The PDK used here is ASAP7 with modified .lib files: the timing, capacitance and power values were changed, while the .lef, .gds and wire RC files are unchanged. All results below are for the modified .lib, and differ from what the original PDK gives.

`src/rtl/button_pulser.sv`:
```
// Per-channel push-button conditioner: 2-flop synchroniser, press/release debounce,
// one-cycle press pulse and optional auto-repeat while held.
module button_pulser #(
  parameter int unsigned NO_OF_BUTTONS   = 2,
  parameter int unsigned DEBOUNCE_CYCLES = 16,
  parameter int unsigned REPEAT_DELAY    = 64,
  parameter int unsigned REPEAT_PERIOD   = 16
) (
  input  logic                     clk,
  input  logic                     resetn,
  input  logic [NO_OF_BUTTONS-1:0] btn_in,
  input  logic                     repeat_en,
  output logic [NO_OF_BUTTONS-1:0] pulse_out,
  output logic [NO_OF_BUTTONS-1:0] level_out
);

  localparam int unsigned CNT_MAX = (DEBOUNCE_CYCLES > REPEAT_DELAY) ? DEBOUNCE_CYCLES
                                                                      : REPEAT_DELAY;
  localparam int unsigned CNT_W   = (CNT_MAX > 1) ? $clog2(CNT_MAX) : 1;

  localparam logic [CNT_W-1:0] DEB_LAST   = CNT_W'(DEBOUNCE_CYCLES - 1);
  localparam logic [CNT_W-1:0] REP_LAST   = CNT_W'(REPEAT_DELAY - 1);
  localparam logic [CNT_W-1:0] REP_RELOAD = CNT_W'(REPEAT_DELAY - REPEAT_PERIOD);

  typedef enum logic [1:0] {
    RELEASED     = 2'd0,
    PRESS_WAIT   = 2'd1,
    HELD         = 2'd2,
    RELEASE_WAIT = 2'd3
  } state_t;

  for (genvar i = 0; i < NO_OF_BUTTONS; i++) begin : g_ch
    logic             sync_q1;
    logic             btn_sync;
    state_t           state;
    logic [CNT_W-1:0] cnt;
    logic             pulse_q;
    logic             level_q;

    // Two-flop synchroniser for the asynchronous button pin
    always_ff @(posedge clk or negedge resetn) begin
      if (!resetn) begin
        sync_q1  <= 1'b0;
        btn_sync <= 1'b0;
      end else begin
        sync_q1  <= btn_in[i];
        btn_sync <= sync_q1;
      end
    end

    // Debounce / repeat FSM; any opposite-level sample during a wait restarts it
    always_ff @(posedge clk or negedge resetn) begin
      if (!resetn) begin
        state   <= RELEASED;
        cnt     <= '0;
        pulse_q <= 1'b0;
        level_q <= 1'b0;
      end else begin
        pulse_q <= 1'b0;
        case (state)
          RELEASED: begin
            if (btn_sync) begin
              state <= PRESS_WAIT;
              cnt   <= '0;
            end
          end
          PRESS_WAIT: begin
            if (!btn_sync) begin
              state <= RELEASED;
            end else if (cnt == DEB_LAST) begin
              state   <= HELD;
              level_q <= 1'b1;
              pulse_q <= 1'b1;
              cnt     <= '0;
            end else begin
              cnt <= cnt + CNT_W'(1);
            end
          end
          HELD: begin
            if (!btn_sync) begin
              state <= RELEASE_WAIT;
              cnt   <= '0;
            end else if (!repeat_en) begin
              cnt <= '0;
            end else if (cnt == REP_LAST) begin
              pulse_q <= 1'b1;
              cnt     <= REP_RELOAD;
            end else begin
              cnt <= cnt + CNT_W'(1);
            end
          end
          RELEASE_WAIT: begin
            // Returning to HELD restarts repeat timing but never re-pulses
            if (btn_sync) begin
              state <= HELD;
              cnt   <= '0;
            end else if (cnt == DEB_LAST) begin
              state   <= RELEASED;
              level_q <= 1'b0;
            end else begin
              cnt <= cnt + CNT_W'(1);
            end
          end
          default: begin
            state <= RELEASED;
            cnt   <= '0;
          end
        endcase
      end
    end

    assign pulse_out[i] = pulse_q;
    assign level_out[i] = level_q;
  end

endmodule

```
`config.mk`:
```
export PLATFORM = asap7
export DESIGN_NAME = button_pulser
export DESIGN_NICKNAME = d
export VERILOG_FILES = /design/src/rtl/button_pulser.sv
export SDC_FILE = /design/constraint.sdc
export NUM_CORES = 1
export LEC_CHECK = 0
export ABC_AREA = 1
export BC_NLDM_LIB_FILES = /design/modified/asap7sc7p5t_AO_RVT_FF_nldm_211120.lib /design/modified/asap7sc7p5t_INVBUF_RVT_FF_nldm_220122.lib /design/modified/asap7sc7p5t_OA_RVT_FF_nldm_211120.lib /design/modified/asap7sc7p5t_SIMPLE_RVT_FF_nldm_211120.lib /design/modified/asap7sc7p5t_SEQ_RVT_FF_nldm_220123.lib
export BUFFER_PORTS_ARGS = -buffer_cell BUFx3_ASAP7_75t_R
export CAP_MARGIN = 20
export CORE_MARGIN = 1
export CORE_UTILIZATION = 49
export CORNER = BC
export CTS_BUF_LIST = BUFx2_ASAP7_75t_R
export CTS_CLUSTER_DIAMETER = 50
export DETAILED_ROUTE_END_ITERATION = 16
export PLACE_DENSITY = 0.75
export SYNTH_ARGS = -nofsm -noshare
export SYNTH_HDL_FRONTEND = slang
export SYNTH_SLANG_ARGS = --single-unit
```
`constraint.sdc`:
```
# times in ps, capacitances in fF
create_clock -name clk -period 168 [get_ports clk]
set_clock_uncertainty 10 [all_clocks]
set_input_delay 8.4 -clock clk [delete_from_list [all_inputs] [get_ports clk]]
set_output_delay 8.4 -clock clk [all_outputs]
set_load 1 [all_outputs]
```
`asap7_excerpts/config.mk`:
```
# Excerpt of asap7/config.mk
# A value set with ?= is a default, which the design's own settings replace.
export DONT_USE_CELLS          = *x1p*_ASAP7* *xp*_ASAP7*
export DONT_USE_CELLS          += SDF* ICG*
export IO_PLACER_H             ?= M4
export IO_PLACER_V             ?= M5
export PLACE_DENSITY ?= 0.60
export MIN_ROUTING_LAYER       ?= M2
export MIN_CLK_ROUTING_LAYER   ?= M4
export MAX_ROUTING_LAYER       ?= M7
```
`asap7_excerpts/tech.lef`:
```
# Excerpt of asap7/lef/asap7_tech_1x_201209.lef
LAYER M1
  TYPE ROUTING ;
  DIRECTION VERTICAL ;
  PITCH 0.036 ;
  WIDTH 0.018 ;
END M1
LAYER M2
  TYPE ROUTING ;
  DIRECTION HORIZONTAL ;
  WIDTH 0.018 ;
  PITCH 0.045 0.036 ;
END M2
LAYER M3
  TYPE ROUTING ;
  DIRECTION VERTICAL ;
  PITCH 0.036 ;
  WIDTH 0.018 ;
END M3
LAYER M4
  TYPE ROUTING ;
  DIRECTION HORIZONTAL ;
  PITCH 0.048 ;
  WIDTH 0.024 ;
END M4
LAYER M5
  TYPE ROUTING ;
  DIRECTION VERTICAL ;
  PITCH 0.048 ;
  WIDTH 0.024 ;
END M5
LAYER M6
  TYPE ROUTING ;
  DIRECTION HORIZONTAL ;
  PITCH 0.064 ;
  WIDTH 0.032 ;
END M6
LAYER M7
  TYPE ROUTING ;
  DIRECTION VERTICAL ;
  PITCH 0.064 ;
  WIDTH 0.032 ;
  TYPE ROUTING ;
  DIRECTION VERTICAL ;
END M7
# Excerpt of asap7/lef/asap7sc7p5t_28_R_1x_220121a.lef
SITE asap7sc7p5t
  CLASS CORE ;
  SIZE 0.054 BY 0.270 ;
END asap7sc7p5t
```
`asap7_excerpts/setRC.tcl`:
```
# Excerpt of asap7/setRC.tcl
# Resistance in kohm and capacitance in fF, per um of wire. Final timing uses extracted values instead.
set_layer_rc -layer M2 -resistance 4.62311E-02 -capacitance 1.84542E-01
set_layer_rc -layer M3 -resistance 3.63251E-02 -capacitance 1.53955E-01
set_layer_rc -layer M4 -resistance 2.03083E-02 -capacitance 1.89434E-01
set_layer_rc -layer M5 -resistance 1.93005E-02 -capacitance 1.71593E-01
set_layer_rc -layer M6 -resistance 1.18619E-02 -capacitance 1.76146E-01
set_layer_rc -layer M7 -resistance 1.25311E-02 -capacitance 1.47030E-01
set_wire_rc -signal -resistance 3.23151E-02 -capacitance 1.73323E-01
set_wire_rc -clock -resistance 5.13971E-02 -capacitance 1.44549E-01
```
`asap7_excerpts/modified/cells.lib`:
```
/* Modified .lib (not the original ASAP7 values) */
/* Excerpt of the modified library that the flow read. It holds, for a selection of cell families,
   the type with the most total area after synthesis (run 1). Some cells of the worst setup path
   after synthesis (run 1) are included. Delay tables are given for some arcs of that path, cut to
   the rows and columns near its slews and loads. The other tables are samples, cut to their first
   index points. Units and nominal conditions, the same in each file, are given once. Everything
   else is left out. */
/* /design/modified/asap7sc7p5t_AO_RVT_FF_nldm_211120.lib (modified) */
library (asap7sc7p5t_AO_RVT_FF_nldm_211120) {
  delay_model : table_lookup;
  capacitive_load_unit (1,ff);
  leakage_power_unit : "1pW";
  time_unit : "1ps";
  voltage_unit : "1V";
  input_threshold_pct_fall : 50;
  input_threshold_pct_rise : 50;
  nom_voltage : 0.77;
  output_threshold_pct_fall : 50;
  output_threshold_pct_rise : 50;
  slew_lower_threshold_pct_fall : 10;
  slew_lower_threshold_pct_rise : 10;
  slew_upper_threshold_pct_fall : 90;
  slew_upper_threshold_pct_rise : 90;
  lu_table_template (delay_template_7x7_x1) {
    variable_1 : input_net_transition;
    variable_2 : total_output_net_capacitance;
  }
  cell (AO21x1_ASAP7_75t_R) {
    area : 0.08748;
    leakage_power () {
      value : 51.6695;
    }
    pin (Y) {
      direction : output;
      function : "(A1 * A2) + (B)";
    }
    pin (A1) {
      direction : input;
      capacitance : 0.620008;
      rise_capacitance : 0.620008;
      fall_capacitance : 0.611597;
    }
    pin (A2) {
      direction : input;
      capacitance : 0.634173;
      rise_capacitance : 0.634173;
      fall_capacitance : 0.634001;
    }
    pin (B) {
      direction : input;
      capacitance : 0.634463;
      rise_capacitance : 0.626818;
      fall_capacitance : 0.634463;
    }
  }
  cell (AOI21x1_ASAP7_75t_R) {
    area : 0.11664;
    pin (Y) {
      direction : output;
      function : "(!A1 * !B) + (!A2 * !B)";
      timing () {
        related_pin : "A2";
        timing_sense : negative_unate;
        timing_type : combinational;
        cell_rise (delay_template_7x7_x1) {
          index_1 ("5, 10");
          index_2 ("5.76, 11.52, 23.04");
          values ( \
            "24.1315, 41.3446, 75.7568", \
            "25.5691, 42.8578, 77.2402" \
          );
        }
      }
    }
    pin (A1) {
      direction : input;
      capacitance : 1.23979;
      rise_capacitance : 1.22328;
      fall_capacitance : 1.23979;
    }
    pin (A2) {
      direction : input;
      capacitance : 1.08977;
      rise_capacitance : 1.08884;
      fall_capacitance : 1.08977;
    }
    pin (B) {
      direction : input;
      capacitance : 1.24162;
      rise_capacitance : 1.24162;
      fall_capacitance : 1.23913;
    }
  }
}
/* /design/modified/asap7sc7p5t_INVBUF_RVT_FF_nldm_220122.lib (modified) */
library (asap7sc7p5t_INVBUF_RVT_FF_nldm_211120) {
  lu_table_template (delay_template_7x7_x1) {
    variable_1 : input_net_transition;
    variable_2 : total_output_net_capacitance;
  }
  power_lut_template (power_template_7x7_x1) {
    variable_1 : input_transition_time;
    variable_2 : total_output_net_capacitance;
  }
  cell (BUFx2_ASAP7_75t_R) {
    area : 0.0729;
    leakage_power () {
      value : 53.0569;
    }
    pin (Y) {
      direction : output;
      function : "A";
      timing () {
        related_pin : "A";
        timing_sense : positive_unate;
        timing_type : combinational;
        cell_rise (delay_template_7x7_x1) {
          index_1 ("5, 10");
          index_2 ("1.44, 2.88");
          values ( \
            "10.7797, 12.7225", \
            "12.075, 14.0128" \
          );
        }
      }
    }
    pin (A) {
      direction : input;
      capacitance : 0.478945;
      rise_capacitance : 0.478945;
      fall_capacitance : 0.478666;
    }
  }
  cell (INVx1_ASAP7_75t_R) {
    area : 0.04374;
    leakage_power () {
      value : 20.222;
    }
    pin (Y) {
      direction : output;
      function : "!A";
      internal_power () {
        related_pin : "A";
        rise_power (power_template_7x7_x1) {
          index_1 ("5, 10, 20");
          index_2 ("0.72, 1.44");
          values ( \
            "0.120208, 0.123803", \
            "0.115739, 0.117903", \
            "0.1173, 0.118146" \
          );
        }
      }
    }
    pin (A) {
      direction : input;
      capacitance : 0.55381;
      rise_capacitance : 0.553779;
      fall_capacitance : 0.55381;
    }
  }
  cell (INVx3_ASAP7_75t_R) {
    area : 0.0729;
    pin (Y) {
      direction : output;
      function : "!A";
      timing () {
        related_pin : "A";
        timing_sense : negative_unate;
        timing_type : combinational;
        cell_fall (delay_template_7x7_x1) {
          index_1 ("10, 20, 40");
          index_2 ("1.44, 2.88");
          values ( \
            "5.56684, 7.37985", \
            "6.90691, 9.39021", \
            "8.56984, 11.8293" \
          );
        }
      }
    }
    pin (A) {
      direction : input;
      capacitance : 1.58715;
      rise_capacitance : 1.58652;
      fall_capacitance : 1.58715;
    }
  }
}
/* /design/modified/asap7sc7p5t_OA_RVT_FF_nldm_211120.lib (modified) */
library (asap7sc7p5t_OA_RVT_FF_nldm_211120) {
  lu_table_template (delay_template_7x7_x1) {
    variable_1 : input_net_transition;
    variable_2 : total_output_net_capacitance;
  }
  cell (OAI21x1_ASAP7_75t_R) {
    area : 0.11664;
    leakage_power () {
      value : 61.355;
    }
    pin (Y) {
      direction : output;
      function : "(!A1 * !A2) + (!B)";
      timing () {
        related_pin : "A1";
        timing_sense : negative_unate;
        timing_type : combinational;
        cell_rise (delay_template_7x7_x1) {
          index_1 ("5, 10");
          index_2 ("0.72, 1.44");
          values ( \
            "9.75885, 12.2113", \
            "11.6858, 14.0997" \
          );
        }
      }
    }
    pin (A1) {
      direction : input;
      capacitance : 1.44988;
      rise_capacitance : 1.44988;
      fall_capacitance : 1.43316;
    }
    pin (A2) {
      direction : input;
      capacitance : 1.26234;
      rise_capacitance : 1.2608;
      fall_capacitance : 1.26234;
    }
    pin (B) {
      direction : input;
      capacitance : 1.6133;
      rise_capacitance : 1.61258;
      fall_capacitance : 1.6133;
    }
  }
}
/* /design/modified/asap7sc7p5t_SIMPLE_RVT_FF_nldm_211120.lib (modified) */
library (asap7sc7p5t_SIMPLE_RVT_FF_nldm_250407) {
  lu_table_template (delay_template_7x7) {
    variable_1 : input_net_transition;
    variable_2 : total_output_net_capacitance;
  }
  power_lut_template (power_template_7x7) {
    variable_1 : input_transition_time;
    variable_2 : total_output_net_capacitance;
  }
  cell (NAND2x1_ASAP7_75t_R) {
    area : 0.08748;
    cell_leakage_power : 42.3532;
    leakage_power () {
      value : 42.3532;
    }
    pin (Y) {
      direction : output;
      function : "(!A) + (!B)";
      internal_power () {
        related_pin : "B";
        rise_power (power_template_7x7) {
          index_1 ("5, 10");
          index_2 ("0.72, 1.44");
          values ( \
            "0.248632, 0.271836", \
            "0.226767, 0.246899" \
          );
        }
      }
    }
    pin (A) {
      direction : input;
      capacitance : 0.938713;
      rise_capacitance : 0.938713;
      fall_capacitance : 0.90942;
    }
    pin (B) {
      direction : input;
      capacitance : 0.940078;
      rise_capacitance : 0.938678;
      fall_capacitance : 0.940078;
    }
  }
  cell (NAND3x2_ASAP7_75t_R) {
    area : 0.2916;
    pin (Y) {
      direction : output;
      function : "(!A) + (!B) + (!C)";
      timing () {
        related_pin : "A";
        timing_sense : negative_unate;
        timing_type : combinational;
        cell_rise (delay_template_7x7) {
          index_1 ("20, 40");
          index_2 ("1.44, 2.88, 5.76");
          values ( \
            "9.76778, 12.0594, 15.7768", \
            "12.8517, 15.8016, 20.6438" \
          );
        }
      }
    }
    pin (A) {
      direction : input;
      capacitance : 2.51526;
      rise_capacitance : 2.50644;
      fall_capacitance : 2.51526;
    }
    pin (B) {
      direction : input;
      capacitance : 2.45422;
      rise_capacitance : 2.45422;
      fall_capacitance : 2.37612;
    }
    pin (C) {
      direction : input;
      capacitance : 2.27705;
      rise_capacitance : 2.27705;
      fall_capacitance : 2.19243;
    }
  }
  cell (NOR2x1_ASAP7_75t_R) {
    area : 0.08748;
    cell_leakage_power : 33.4872;
    leakage_power () {
      value : 33.4872;
    }
    pin (Y) {
      direction : output;
      function : "(!A * !B)";
    }
    pin (A) {
      direction : input;
      capacitance : 1.01318;
      rise_capacitance : 0.979058;
      fall_capacitance : 1.01318;
    }
    pin (B) {
      direction : input;
      capacitance : 1.0269;
      rise_capacitance : 1.0269;
      fall_capacitance : 1.02507;
    }
  }
  cell (NOR2x2_ASAP7_75t_R) {
    area : 0.1458;
    pin (Y) {
      direction : output;
      function : "(!A * !B)";
      timing () {
        related_pin : "A";
        timing_sense : negative_unate;
        timing_type : combinational;
        cell_fall (delay_template_7x7) {
          index_1 ("20, 40");
          index_2 ("5.76, 11.52");
          values ( \
            "22.7987, 32.0564", \
            "29.4667, 40.4873" \
          );
        }
      }
    }
    pin (A) {
      direction : input;
      capacitance : 1.96073;
      rise_capacitance : 1.89607;
      fall_capacitance : 1.96073;
    }
    pin (B) {
      direction : input;
      capacitance : 2.07072;
      rise_capacitance : 2.07072;
      fall_capacitance : 2.06679;
    }
  }
  cell (OR2x2_ASAP7_75t_R) {
    area : 0.08748;
    pin (Y) {
      direction : output;
      function : "(A) + (B)";
      timing () {
        related_pin : "B";
        timing_sense : positive_unate;
        timing_type : combinational;
        cell_rise (delay_template_7x7) {
          index_1 ("40, 80, 160");
          index_2 ("1.44, 2.88");
          values ( \
            "23.4179, 26.0164", \
            "28.9118, 31.6334", \
            "35.9406, 38.9567" \
          );
        }
      }
    }
    pin (A) {
      direction : input;
      capacitance : 0.602825;
      rise_capacitance : 0.589587;
      fall_capacitance : 0.602825;
    }
    pin (B) {
      direction : input;
      capacitance : 0.600644;
      rise_capacitance : 0.600644;
      fall_capacitance : 0.600045;
    }
  }
  cell (OR4x1_ASAP7_75t_R) {
    area : 0.10206;
    cell_leakage_power : 29.3647;
    leakage_power () {
      value : 29.3647;
    }
    pin (Y) {
      direction : output;
      function : "(A) + (B) + (C) + (D)";
    }
    pin (A) {
      direction : input;
      capacitance : 0.689777;
      rise_capacitance : 0.689777;
      fall_capacitance : 0.688149;
    }
    pin (B) {
      direction : input;
      capacitance : 0.644327;
      rise_capacitance : 0.632251;
      fall_capacitance : 0.644327;
    }
    pin (C) {
      direction : input;
      capacitance : 0.642951;
      rise_capacitance : 0.629649;
      fall_capacitance : 0.642951;
    }
    pin (D) {
      direction : input;
      capacitance : 0.661965;
      rise_capacitance : 0.647504;
      fall_capacitance : 0.661965;
    }
  }
  cell (TIEHIx1_ASAP7_75t_R) {
    area : 0.04374;
    cell_leakage_power : 0.596744;
    leakage_power () {
      value : 0.596744;
    }
    pin (H) {
      direction : output;
      function : "1";
    }
  }
  cell (XOR2x2_ASAP7_75t_R) {
    area : 0.16038;
    cell_leakage_power : 80.4372;
    leakage_power () {
      value : 80.4372;
    }
    pin (Y) {
      direction : output;
      function : "(A * !B) + (!A * B)";
      timing () {
        related_pin : "A";
        timing_sense : non_unate;
        timing_type : combinational;
        cell_rise (delay_template_7x7) {
          index_1 ("5, 10");
          index_2 ("1.44, 2.88");
          values ( \
            "24.8792, 27.6636", \
            "26.4595, 29.2484" \
          );
        }
      }
    }
    pin (A) {
      direction : input;
      capacitance : 0.846452;
      rise_capacitance : 0.780911;
      fall_capacitance : 0.846452;
    }
    pin (B) {
      direction : input;
      capacitance : 0.919479;
      rise_capacitance : 0.919479;
      fall_capacitance : 0.91392;
    }
  }
}
/* /design/modified/asap7sc7p5t_SEQ_RVT_FF_nldm_220123.lib (modified) */
library (asap7sc7p5t_SEQ_RVT_FF_nldm_220123) {
  lu_table_template (delay_template_7x7) {
    variable_1 : input_net_transition;
    variable_2 : total_output_net_capacitance;
  }
  power_lut_template (passive_power_template_7x1) {
    variable_1 : input_transition_time;
  }
  cell (DFFASRHQNx1_ASAP7_75t_R) {
    area : 0.37908;
    leakage_power () {
      value : 127.75;
    }
    pin (QN) {
      direction : output;
      function : "IQN";
      timing () {
        related_pin : "CLK";
        timing_sense : non_unate;
        timing_type : rising_edge;
        cell_rise (delay_template_7x7) {
          index_1 ("5, 10");
          index_2 ("2.88, 5.76");
          values ( \
            "34.7291, 41.9875", \
            "35.8751, 43.132" \
          );
        }
      }
    }
    pin (CLK) {
      direction : input;
      capacitance : 0.407553;
      rise_capacitance : 0.407553;
      fall_capacitance : 0.407396;
      internal_power () {
        when : "(!D * !RESETN * !SETN * !QN)";
        rise_power (passive_power_template_7x1) {
          index_1 ("5, 10");
          values ( \
            "0.291015, 0.286804" \
          );
        }
      }
    }
    pin (D) {
      direction : input;
      capacitance : 0.504977;
      rise_capacitance : 0.504977;
      fall_capacitance : 0.502614;
    }
    pin (RESETN) {
      direction : input;
      capacitance : 0.650356;
      rise_capacitance : 0.650356;
      fall_capacitance : 0.648245;
    }
    pin (SETN) {
      direction : input;
      capacitance : 0.943213;
      rise_capacitance : 0.941309;
      fall_capacitance : 0.943213;
    }
    ff (IQN,IQNN) {
      clear : "!SETN";
      clocked_on : "CLK";
      next_state : "!D";
      preset : "!RESETN";
    }
  }
}
```
The following results are with the modified .lib, not the original.
-- Use of the excerpt's cells after synthesis (run 1)
- instances and area (cell ; number ; total area (um2)):
    DFFASRHQNx1 ; 24 ; 9.098
    NAND2x1 ; 60 ; 5.249
    INVx1 ; 35 ; 1.531
    NOR2x1 ; 8 ; 0.700
    XOR2x2 ; 4 ; 0.642
    AO21x1 ; 6 ; 0.525
    BUFx2 ; 6 ; 0.437
    INVx3 ; 6 ; 0.437
    NOR2x2 ; 3 ; 0.437
    AOI21x1 ; 3 ; 0.350
    OR4x1 ; 3 ; 0.306
    NAND3x2 ; 1 ; 0.292
    OR2x2 ; 3 ; 0.262
    OAI21x1 ; 2 ; 0.233
    TIEHIx1 ; 1 ; 0.044
    other types (8) ; 30 ; 4.505
    total ; 195 ; 25.048

-- Worst setup path after synthesis (run 1), arc by arc
OpenSTA, ideal clock, no wires.
- path type: flip-flop to flip-flop
- clock arrival at the launching flip-flop: 0.0 ps
- arc by arc (cell ; arc ; edges ; input slew (ps) ; fanout ; output load (fF) ; cell delay (ps)):
    DFFASRHQNx1 ; CLK->QN ; rise->rise ; 0.0 ; 3 ; 3.61 ; 35.4
    NOR2x2 ; A->Y ; rise->fall ; 23.7 ; 6 ; 7.85 ; 27.5
    NAND3x2 ; A->Y ; fall->rise ; 35.8 ; 4 ; 4.27 ; 17.2
    INVx3 ; A->Y ; rise->fall ; 20.4 ; 1 ; 1.09 ; 6.3
    AOI21x1 ; A2->Y ; fall->rise ; 7.4 ; 9 ; 9.53 ; 36.1
    OR2x2 ; B->Y ; rise->rise ; 70.1 ; 1 ; 1.93 ; 28.5
    NAND2x2 ; B->Y ; rise->fall ; 11.9 ; 1 ; 0.50 ; 4.5
- arrival: 155.6 ps
- required time: 154.3 ps
- slack: -1.3 ps

The following results are with the modified .lib, not the original.
==> results of run 1 <==
-- worst max-delay path, delay by kind of cell, from the launching register on --
family	cells	cell delay (ps)
buf+inv	3	43
simple gates	5	59
flops	1	36
-- area by class of cell --
class | instances | area, um2
Clock buffer | 3 | 0.219
Timing Repair Buffer | 30 | 2.46
Sequential cell | 24 | 9.10
Inverter | 43 | 2.08
Multi-Input combinational cell | 119 | 13.1
Tap cell | 52 | 1.52
Fill cell | 284 | 20.1
Tie cell | 24 | 1.05
-- cell usage in the layout (no fill, tap or decap), types with 3 or more instances in the layout --
cell and instances:
BUFx3 19, INVx1 35, OR2x2 3, NOR2x1 8, BUFx2 14, DFFASRHQNx1 24
XOR2x2 4, NAND3x1 20, AO21x1 6, TIEHIx1 24, NAND2x1 60, AOI21x1 3
NOR2x2 3, INVx3 6, OR4x1 3, NAND2x2 3
-- cell usage after synthesis (all sizes together) --
library cell and number:
INV 43, TIEHI 1, OA21 1, AO21 6, OAI21 2, XOR2 4
OR4 3, AO31 1, AOI21 3, OAI22 1, NAND2 63, OR2 3
NOR2 11, DFFASRHQN 24, BUF 8, NAND3 21
-- flip-flops by register name, summed over array words and instances, names as in the netlist --
signal         cells
g_ch.cnt          12
g_ch.btn_sync      2
g_ch.sync_q1       2
g_ch.state         4
g_ch.level_q       2
g_ch.pulse_q       2
-- worst paths after layout --
| check | from | to | slack [ps] |
|---|---|---|---|
| max | g_ch[1].cnt[3] | g_ch[1].cnt[1] | 8 |
| min | resetn | g_ch[0].cnt[5] | 6 |
| max reg2reg | g_ch[1].cnt[3] | g_ch[1].cnt[1] | 8 |
| min reg2reg | g_ch[0].sync_q1 | g_ch[0].btn_sync | 15 |
| max in group asynchronous | resetn | g_ch[1].state[0] | 131 |
| min in group clk | btn_in[0] | g_ch[0].sync_q1 | 7 |
-- repair_timing --
item	4_1_cts	5_1_grt
hold buffers	11	0
endpoints found under the setup margin	0	2
endpoints found under the hold margin	26	0
setup buffers	0	1
-- stage by stage --
stage	hold WS, ps	utilization [%]	power [uW]	std cells
2_1_floorplan	-14.3	-	191	218
3_3_place_gp	-0.760	57.3	204	280
3_5_place_dp	-0.737	57.3	205	280
4_1_cts	5.08	59.3	280	294
5_1_grt	5.13	59.5	290	295
6_report	5.73	59.5	277	295
-- power groups by stage --
| stage | clock, uW | combinational [uW] | sequential, uW |
|---|---|---|---|
| after floorplan | 0 | 53.4 | 138 |
| after global routing | 79.5 | 75.9 | 135 |
| final | 71.1 | 71.9 | 134 |
| after global placement | 0 | 66.0 | 138 |
| after detailed placement | 0 | 66.6 | 139 |
| after CTS | 74.4 | 70.7 | 135 |
-- logic make-up (layout without fill, tap and decap cells) --
| family | after synthesis | count (layout) | synth area share (%) |
|---|---|---|---|
| AOI/OAI and AO/OA | 14 | 14 | 6.34 |
| xor gates and xnor gates | 4 | 4 | 2.56 |
| buffers and inverters | 51 | 76 | 11.1 |
| DFF | 24 | 24 | 36.3 |
| other | 1 | 24 | 0.175 |
| and+or+nand+nor | 101 | 101 | 43.5 |
-- routing by layer --
metal,up-vias,global-route usage [%]
M2,850,12.8
M4,7,1.39
M7,-,0
M1,647,-
M5,0,1.30
M6,0,0
M3,52,10.7
==> impl_metrics.toml, run 1 <==
[status]
outcome = "finished clean"

[job]
max_cap_viol_count = 0

[timing]
setup_viol = 0
final.period_utilization_pct = 95.2
fmax_mhz = 6250
finalWorstSetupSlack_ps = 8.12
worst_slew_margin_rel_pct = 82.7
setup_tns_ps = 0
rsz0062_at_grt = "false"
slew_violations = 0
worst_slew_pin_slew_ps = 55.5
finalHoldViolCount = 0
min_period_ps = 160

[worst_setup_path]
critPathKind = "reg2reg"
reg2reg_depth = 8
worstSetupStartpointType = "register"
cp-end-kind = "register"
cpMostUsedCell = "NAND3x1"
crit_chain = "INVx1 > NAND3x1 > INVx3 > NAND3x1 > NAND2x2 > INVx3 > NAND3x1 > NAND2x1"
path_max_fanout = 6
critical-path-max-stage-delay_ps = 36
critPathArrivalTime_ps = 168
crit_slowest_cell = "DFFASRHQNx1"
cp_data_required_time_ps = 176

[floorplanning]
die_area_um2 = 83.7
die_w_um = 9.15
pin_count = 9
die_y_um = 9.15
coreArea_um2 = 49.7
start_util_pct = 50.4
num_rows = 26

[global_routing]
grt_pass1_vias = 1421
grt_max_degree = 25
grt_pass1_wl_um = 603
grt_usage_pct = 5.42
grt.overflow.total = 0

[synth]
synth_area_leaders = "DFFASRHQNx1 36%, NAND2x1 21%, NAND3x1 13%"
synth_area_per_cell_um2 = 0.128
synth-seq-area-share_pct = 36.3
netlist_area_um2 = 25.0
synth_top_area_share_pct = 36.3
ys_seq_elements = 24
synth_cell_type_count = 23
yosysWarnings = 1
synthCells = 195
synth_area_leader_cell = "DFFASRHQNx1"

[route]
drtPass1Iterations = 2
wl_um = 361
antenna_left = 0
top_layer = "M5"
m3WireLength_um = 180
m4_length_um = 25
vias_per_cell = 5.27
drc = 0
routed-via-count = 1556
first_iter_violations = 51
m2Wirelength_um = 149
wire_per_inst_um = 1.22

[cells_and_area]
area_delta_synth_final_pct = 18.0
final_cell_area_um2 = 29.6
final_layout_size_suffix_gt1_share_pct = 23.5
n_antenna_cell = 0
num-nets-final = 250

[clock_tree]
clk_path_buf_depth = 2
cts.sinks = 24
clk_latency_ps = 28
path_clk_slew_ps = 21
h-tree-depth = 1
post_cts_resized = 0
cts_buffers = 3
tritoncts = "built"
clock-root-buffer = "BUFx2"

[place]
place_ws_ps = 7.66
portBuffers = 8
place_congestion = 0.508
dpl_cell_area_um2 = 28.4
hpwl_um = 287

[hold_path]
hp-class = "in2async"

[power]
seqPwrFrac_pct = 48.5
p_leak_uw = 0.00908
net-switching-power_uw = 109
combPwrFrac_pct = 25.9
max-vdd-ir-drop_v = 0.00246
power.internal_uw = 168
swShare_pct = 39.3
p_clk_share_pct = 25.6
power_density_nw_per_um2 = 9390
Power figures use the tool's default switching activity.
==> run 2: changes to the inputs <==
--- a/config.mk
+++ b/config.mk
@@ -5,10 +5,8 @@
 export SDC_FILE = /design/constraint.sdc
 export NUM_CORES = 1
 export LEC_CHECK = 0
-export ABC_AREA = 1
 export BC_NLDM_LIB_FILES = /design/modified/asap7sc7p5t_AO_RVT_FF_nldm_211120.lib /design/modified/asap7sc7p5t_INVBUF_RVT_FF_nldm_220122.lib /design/modified/asap7sc7p5t_OA_RVT_FF_nldm_211120.lib /design/modified/asap7sc7p5t_SIMPLE_RVT_FF_nldm_211120.lib /design/modified/asap7sc7p5t_SEQ_RVT_FF_nldm_220123.lib
 export BUFFER_PORTS_ARGS = -buffer_cell BUFx3_ASAP7_75t_R
-export CAP_MARGIN = 20
 export CORE_MARGIN = 1
 export CORE_UTILIZATION = 49
 export CORNER = BC
The following results are with the modified .lib, not the original.
==> run 2 against run 1 <==
  * The run now ends with setup timing unresolved
  * First-iteration DRC count is 37% lower
  * Combinational power increased by 26%
  * Clock power increased by 13%
  * Fmax down 12%
  * Clock-buffer cell count did not move
  * Final cell count shrank 8.1%
  * Synthesized cell count shrank 22%
  * Sequential cell count unchanged
  * Via count shrank 0.51%
  * Worst setup slack got worse by 23 ps
  * Register-to-register slack lost 23 ps
  * Highest routed layer unchanged
==> impl_metrics.toml, run 2 <==
[floorplanning]
die_y_um = 8.48
die_w_um = 8.48
coreArea_um2 = 39.9
num_rows = 23
die_area_um2 = 72.0
start_util_pct = 51.6
pin_count = 9

[route]
antenna_left = 0
first_iter_violations = 32
routed-via-count = 1548
wire_per_inst_um = 1.37
m3WireLength_um = 208
wl_um = 372
drtPass1Iterations = 2
m2Wirelength_um = 136
drc = 0
vias_per_cell = 5.71
m4_length_um = 22

[worst_setup_path]
cp_data_required_time_ps = 180
rr_endpoint = "g_ch[1].cnt[5]"
path_max_fanout = 2
rrSetupSlack_ps = -15
critPathKind = "reg2reg"
critPathArrivalTime_ps = 195
reg2reg_depth = 5
cp-end-kind = "register"
r2r-start = "g_ch[1].cnt[3]"
worstSetupStartpointType = "register"

[synth]
synth_area_leader_cell = "DFFASRHQNx1"
ys_async_sr_fraction_pct = 100
yosysWarnings = 1
synthFlopType = "DFFASRHQNx1"
synth-seq-area-share_pct = 44.2
synth_area_leaders = "DFFASRHQNx1 44%, AO21x1 6.8%, OA21x2 6.4%"
netlist_area_um2 = 20.6
synth_top_area_share_pct = 44.2
synth_area_per_cell_um2 = 0.135
synthCells = 153
synth_top_cells_by_count = "24 x DFFASRHQNx1, 24 x INVx1, 16 x AO21x1"
synth_cell_type_count = 27
ys_seq_elements = 24

[power]
p_clk_share_pct = 25.6
max-vdd-ir-drop_v = 0.00462
seqPwrFrac_pct = 45.4
combPwrFrac_pct = 28.9
power.internal_uw = 196
p_leak_uw = 0.00987
swShare_pct = 37.4
power_density_nw_per_um2 = 11300
net-switching-power_uw = 117

[status]
outcome = "complete, but fails checks"
violations = "setup timing"

[place]
place_ws_ps = -14.9
portBuffers = 8
post-place-cells = 251
place_congestion = 0.502
hpwl_um = 285

[global_routing]
grt_usage_pct = 6.85
grt_pass1_wl_um = 636
grt_max_degree = 25
grt_pass1_vias = 1526
grt.overflow.total = 0

[cells_and_area]
top_register = "g_ch.cnt"
fillerInstances = 205
layout.cells.non_filler = 271
n_antenna_cell = 0
final_layout_size_suffix_gt1_share_pct = 43.6
largest_reg_flops = 12
final_core_util_pct = 69.5
layout_common_cells = "43 x BUFx3, 24 x INVx1, 24 x DFFASRHQNx1, 24 x TIEHIx1, 16 x AO21x1"
mostFrequentLayoutCell = "BUFx3"
top_regs = "g_ch.cnt (12), g_ch.state (4)"
area_delta_synth_final_pct = 34.7
num-nets-final = 231

[clock_tree]
clk_latency_ps = 29
h-tree-depth = 1
clk_path_buf_depth = 2
path_clk_slew_ps = 25
cts_buffers = 3
tritoncts = "built"
cts.sinks = 24
clock-root-buffer = "BUFx2"

[timing]
worst_slew_pin_slew_ps = 54.2
final.period_utilization_pct = 109
holdWs_ps = 2.46
fmax_mhz = 5470
setup_viol = 11
finalWorstSetupSlack_ps = -14.7
finalHoldViolCount = 0
rsz0062_at_grt = "true"
slew_violations = 0
setup_tns_ps = -64.5
worst_slew_margin_rel_pct = 83.1
min_period_ps = 183

[hold_path]
hp-class = "in2async"

[job]
max_cap_viol_count = 0
## run 2: logic make-up after synthesis
group	after synthesis	synth area share [%]
xor gates and xnor gates	2	1.56
DFF	24	44.2
AOI/OAI and AO/OA	48	25.0
buffers and inverters	37	10.6
and+or+nand+nor	41	18.5
other	1	0.212
## run 2: how the worst max path moves through the flow
stage,from,to,cells past startpoint,slack [ps]
6_report,g_ch[1].cnt[3],g_ch[1].cnt[5],5,-15
5_1_grt,g_ch[1].cnt[3],g_ch[1].cnt[5],5,-19
4_1_cts,g_ch[1].cnt[3],g_ch[1].cnt[5],5,-15
3_5_place_dp,g_ch[1].cnt[3],g_ch[1].cnt[5],5,-15
2_1_floorplan,g_ch[1].cnt[2],g_ch[1].cnt[5],6,-50
3_3_place_gp,g_ch[1].cnt[3],g_ch[1].cnt[5],5,-11
## run 2: cell type report
class / instances / area [um2] / share of cell area, %
Inverter: 24 / 1.05 / 3.78
Timing Repair Buffer: 58 / 5.15 / 18.5
Multi-Input combinational cell: 91 / 9.77 / 35.2
Sequential cell: 24 / 9.10 / 32.8
Clock buffer: 3 / 0.219 / 0.788
Tap cell: 46 / 1.34 / 4.83
Tie cell: 24 / 1.05 / 3.78
Clock inverter: 1 / 0.0729 / 0.263
## run 2: per-stage QoR
stage / total power (uW) / cell area, um2
2_1_floorplan: 206 / 21.9
3_3_place_gp: 226 / 25.8
3_5_place_dp: 228 / 25.8
4_1_cts: 310 / 27.5
5_1_grt: 321 / 27.7
6_report: 313 / 27.7
## run 2: repair_timing
action / 4_1_cts / 5_1_grt
hold buffers: 11 / 0
setup endpoints to repair: 11 / 13
setup buffers: 5 / 1
pin swaps: 6 / 2
hold endpoints to repair: 26 / 0
resized for setup: 7 / 2
## run 2: critical path: stages (launching register included)
cell and delay, ps:
DFFASRHQNx1 34, OR4x2 37, OR3x2 28, AO21x1 20, OA211x2 35, AOI21x1 11
## run 2: power by group through the flow
stage	clock network, uW	registers (uW)	logic, uW
2_1_floorplan	0	151	55.2
3_3_place_gp	0	146	80.4
3_5_place_dp	0	146	82.3
4_1_cts	79.4	142	88.8
5_1_grt	84.2	143	94.0
6_report	80.3	142	90.6
## run 2: routing by layer
layer	vias up	GRT usage, %	share of wire, %
M1	625	-	-
M2	855	14.7	37
M3	63	15.6	56
M4	5	1.67	5.9
M5	0	1.00	1.1
M6	0	0	0
M7	-	0	0
==> run 3: changes to the inputs <==
--- a/config.mk
+++ b/config.mk
@@ -6,11 +6,10 @@
 export NUM_CORES = 1
 export LEC_CHECK = 0
 export BC_NLDM_LIB_FILES = /design/modified/asap7sc7p5t_AO_RVT_FF_nldm_211120.lib /design/modified/asap7sc7p5t_INVBUF_RVT_FF_nldm_220122.lib /design/modified/asap7sc7p5t_OA_RVT_FF_nldm_211120.lib /design/modified/asap7sc7p5t_SIMPLE_RVT_FF_nldm_211120.lib /design/modified/asap7sc7p5t_SEQ_RVT_FF_nldm_220123.lib
-export BUFFER_PORTS_ARGS = -buffer_cell BUFx3_ASAP7_75t_R
+export BUFFER_PORTS_ARGS = -buffer_cell BUFx2_ASAP7_75t_R
 export CORE_MARGIN = 1
 export CORE_UTILIZATION = 49
 export CORNER = BC
-export CTS_BUF_LIST = BUFx2_ASAP7_75t_R
 export CTS_CLUSTER_DIAMETER = 50
 export DETAILED_ROUTE_END_ITERATION = 16
 export PLACE_DENSITY = 0.75
The following results are with the modified .lib, not the original.
==> run 3 against run 2 <==
  * The flow still finishes with violations (setup timing)
  * Fmax is 2.1% lower
  * Utilization is 0.22 points higher
  * Non-clock buffer count is 1 higher
  * Critical path depth stayed put
  * Register-to-register slack worse by 4 ps
  * Combinational power is 2.4% lower
  * Largest cell class unchanged
==> impl_metrics.toml, run 3 (same netlist as run 2, synthesis figures left out) <==
[worst_setup_path]
cp-end-kind = "register"
critical-path-max-stage-delay_ps = 37
critPathArrivalTime_ps = 196
worstSetupStartpointType = "register"
crit_buf_inv = 0
path_max_fanout = 2
crit_chain = "OR4x2 > OR3x2 > AO21x1 > OA211x2 > AOI21x1"
critPathKind = "reg2reg"
cp_data_required_time_ps = 178
cp_top_family = "compound AO/OA/AOI/OAI gates"
crit_slowest_cell = "OR4x2"

[power]
swShare_pct = 37.5
p_leak_uw = 0.0100
p_clk_share_pct = 25.7
max-vdd-ir-drop_v = 0.00421
combPwrFrac_pct = 28.5
seqPwrFrac_pct = 45.8
p_total_uw = 311
power_density_nw_per_um2 = 11200
power.internal_uw = 194
net-switching-power_uw = 116

[place]
post-place-cells = 251
place_ws_ps = -13.0
hpwl_um = 280
place_congestion = 0.512
portBuffers = 8

[floorplanning]
coreArea_um2 = 39.9
die_area_um2 = 72.0
num_rows = 23
die_w_um = 8.48
die_y_um = 8.48
start_util_pct = 51.6
pin_count = 9

[route]
vias_per_cell = 5.84
wire_per_inst_um = 1.38
routed-via-count = 1589
wl_um = 376
drc = 0
antenna_left = 0
first_iter_violations = 25
drtPass1Iterations = 2

[cells_and_area]
largest_reg_flops = 12
area_delta_synth_final_pct = 35.1
layout_common_cells = "34 x BUFx3, 24 x INVx1, 24 x DFFASRHQNx1, 24 x TIEHIx1, 22 x BUFx2"
top_regs = "g_ch.cnt (12), g_ch.state (4)"
fillerInstances = 198
top_register = "g_ch.cnt"
final_core_util_pct = 69.7
layout.cells.non_filler = 272
n_antenna_cell = 0
num-nets-final = 232
final_layout_size_suffix_gt1_share_pct = 43.8
mostFrequentLayoutCell = "BUFx3"

[timing]
finalWorstSetupSlack_ps = -18.7
worst_slew_margin_rel_pct = 82.9
finalHoldViolCount = 0
final.period_utilization_pct = 111
setup_viol = 12
min_period_ps = 187
worst_slew_pin_slew_ps = 54.7
slew_violations = 0
fmax_mhz = 5360
holdWs_ps = 3.58
rsz0062_at_grt = "true"

[hold_path]
hp-class = "in2async"

[job]
max_cap_viol_count = 0

[clock_tree]
clock-root-buffer = "BUFx2"
cts.sinks = 24
cts_buffers = 3
clk_path_buf_depth = 2
h-tree-depth = 1
tritoncts = "built"
clk_latency_ps = 29
path_clk_slew_ps = 24

[status]
violations = "setup timing"
outcome = "complete, but fails checks"

[global_routing]
grt.overflow.total = 0
grt_pass1_vias = 1530
grt_max_degree = 25
grt_usage_pct = 6.93
grt_pass1_wl_um = 631
## run 3: cell count changes in the layout (fill, tap and decap cells not counted)
cell     change
BUFx3        -9
BUFx6f       +2
NOR2x1       +1
BUFx2        +8
NAND2x1      -1
NAND2x2      +1
NOR2x2       -1
## run 3: worst paths after layout
| check | start | end | slack, ps | cells past startpoint |
|---|---|---|---|---|
| max in group asynchronous | resetn | g_ch[1].cnt[3] | 132 | 4 |
| min | resetn | g_ch[1].level_q | 4 | 4 |
| max | g_ch[1].cnt[2] | g_ch[1].cnt[5] | -19 | 5 |
| min reg2reg | g_ch[1].sync_q1 | g_ch[1].btn_sync | 14 | 1 |
| min in group clk | btn_in[1] | g_ch[1].sync_q1 | 6 | 5 |
| max reg2reg | g_ch[1].cnt[2] | g_ch[1].cnt[5] | -19 | 5 |
## run 3: final cells by class
cell class | instances | area, um2 | area share [%]
Clock inverter | 1 | 0.0729 | 0.262
Inverter | 24 | 1.05 | 3.77
Sequential cell | 24 | 9.10 | 32.7
Multi-Input combinational cell | 91 | 9.77 | 35.1
Clock buffer | 3 | 0.219 | 0.786
Tie cell | 24 | 1.05 | 3.77
Timing Repair Buffer | 59 | 5.23 | 18.8
Tap cell | 46 | 1.34 | 4.82
## run 3: metal layers
metal	up-vias	GRT usage, %	routed length, um
M7	-	0	0
M6	0	0	0
M5	0	2.13	9
M4	8	1.31	25
M3	72	15.8	205
M2	882	14.2	135
M1	627	-	-
## run 3: tightest hold or removal path: stages
cell	delay, ps
BUFx2	8
BUFx2	9
BUFx2	9
BUFx2	27
## run 3: power groups by stage
stage	combinational (uW)	clock (uW)	sequential (uW)
floorplan	55.2	0	151
global placement	79.8	0	146
detailed placement	81.7	0	146
CTS	87.2	81.1	142
global route	92.0	85.9	143
finish	88.4	79.9	142
## run 3: per-stage QoR
| step | cell area, um2 | TNS [ps] |
|---|---|---|
| finish | 27.8 | -84.9 |
| global route | 27.8 | -137 |
| CTS | 27.3 | -53.2 |
| detailed placement | 25.7 | -60.6 |
| global placement | 25.7 | -45.0 |
| floorplan | 21.9 | -177 |
## run 3: repair_timing
action	CTS	global route
resized for setup	7	6
setup buffers	3	4
endpoints found under the setup margin	12	14
hold buffers	11	0
pin swaps	7	7
endpoints found under the hold margin	26	0
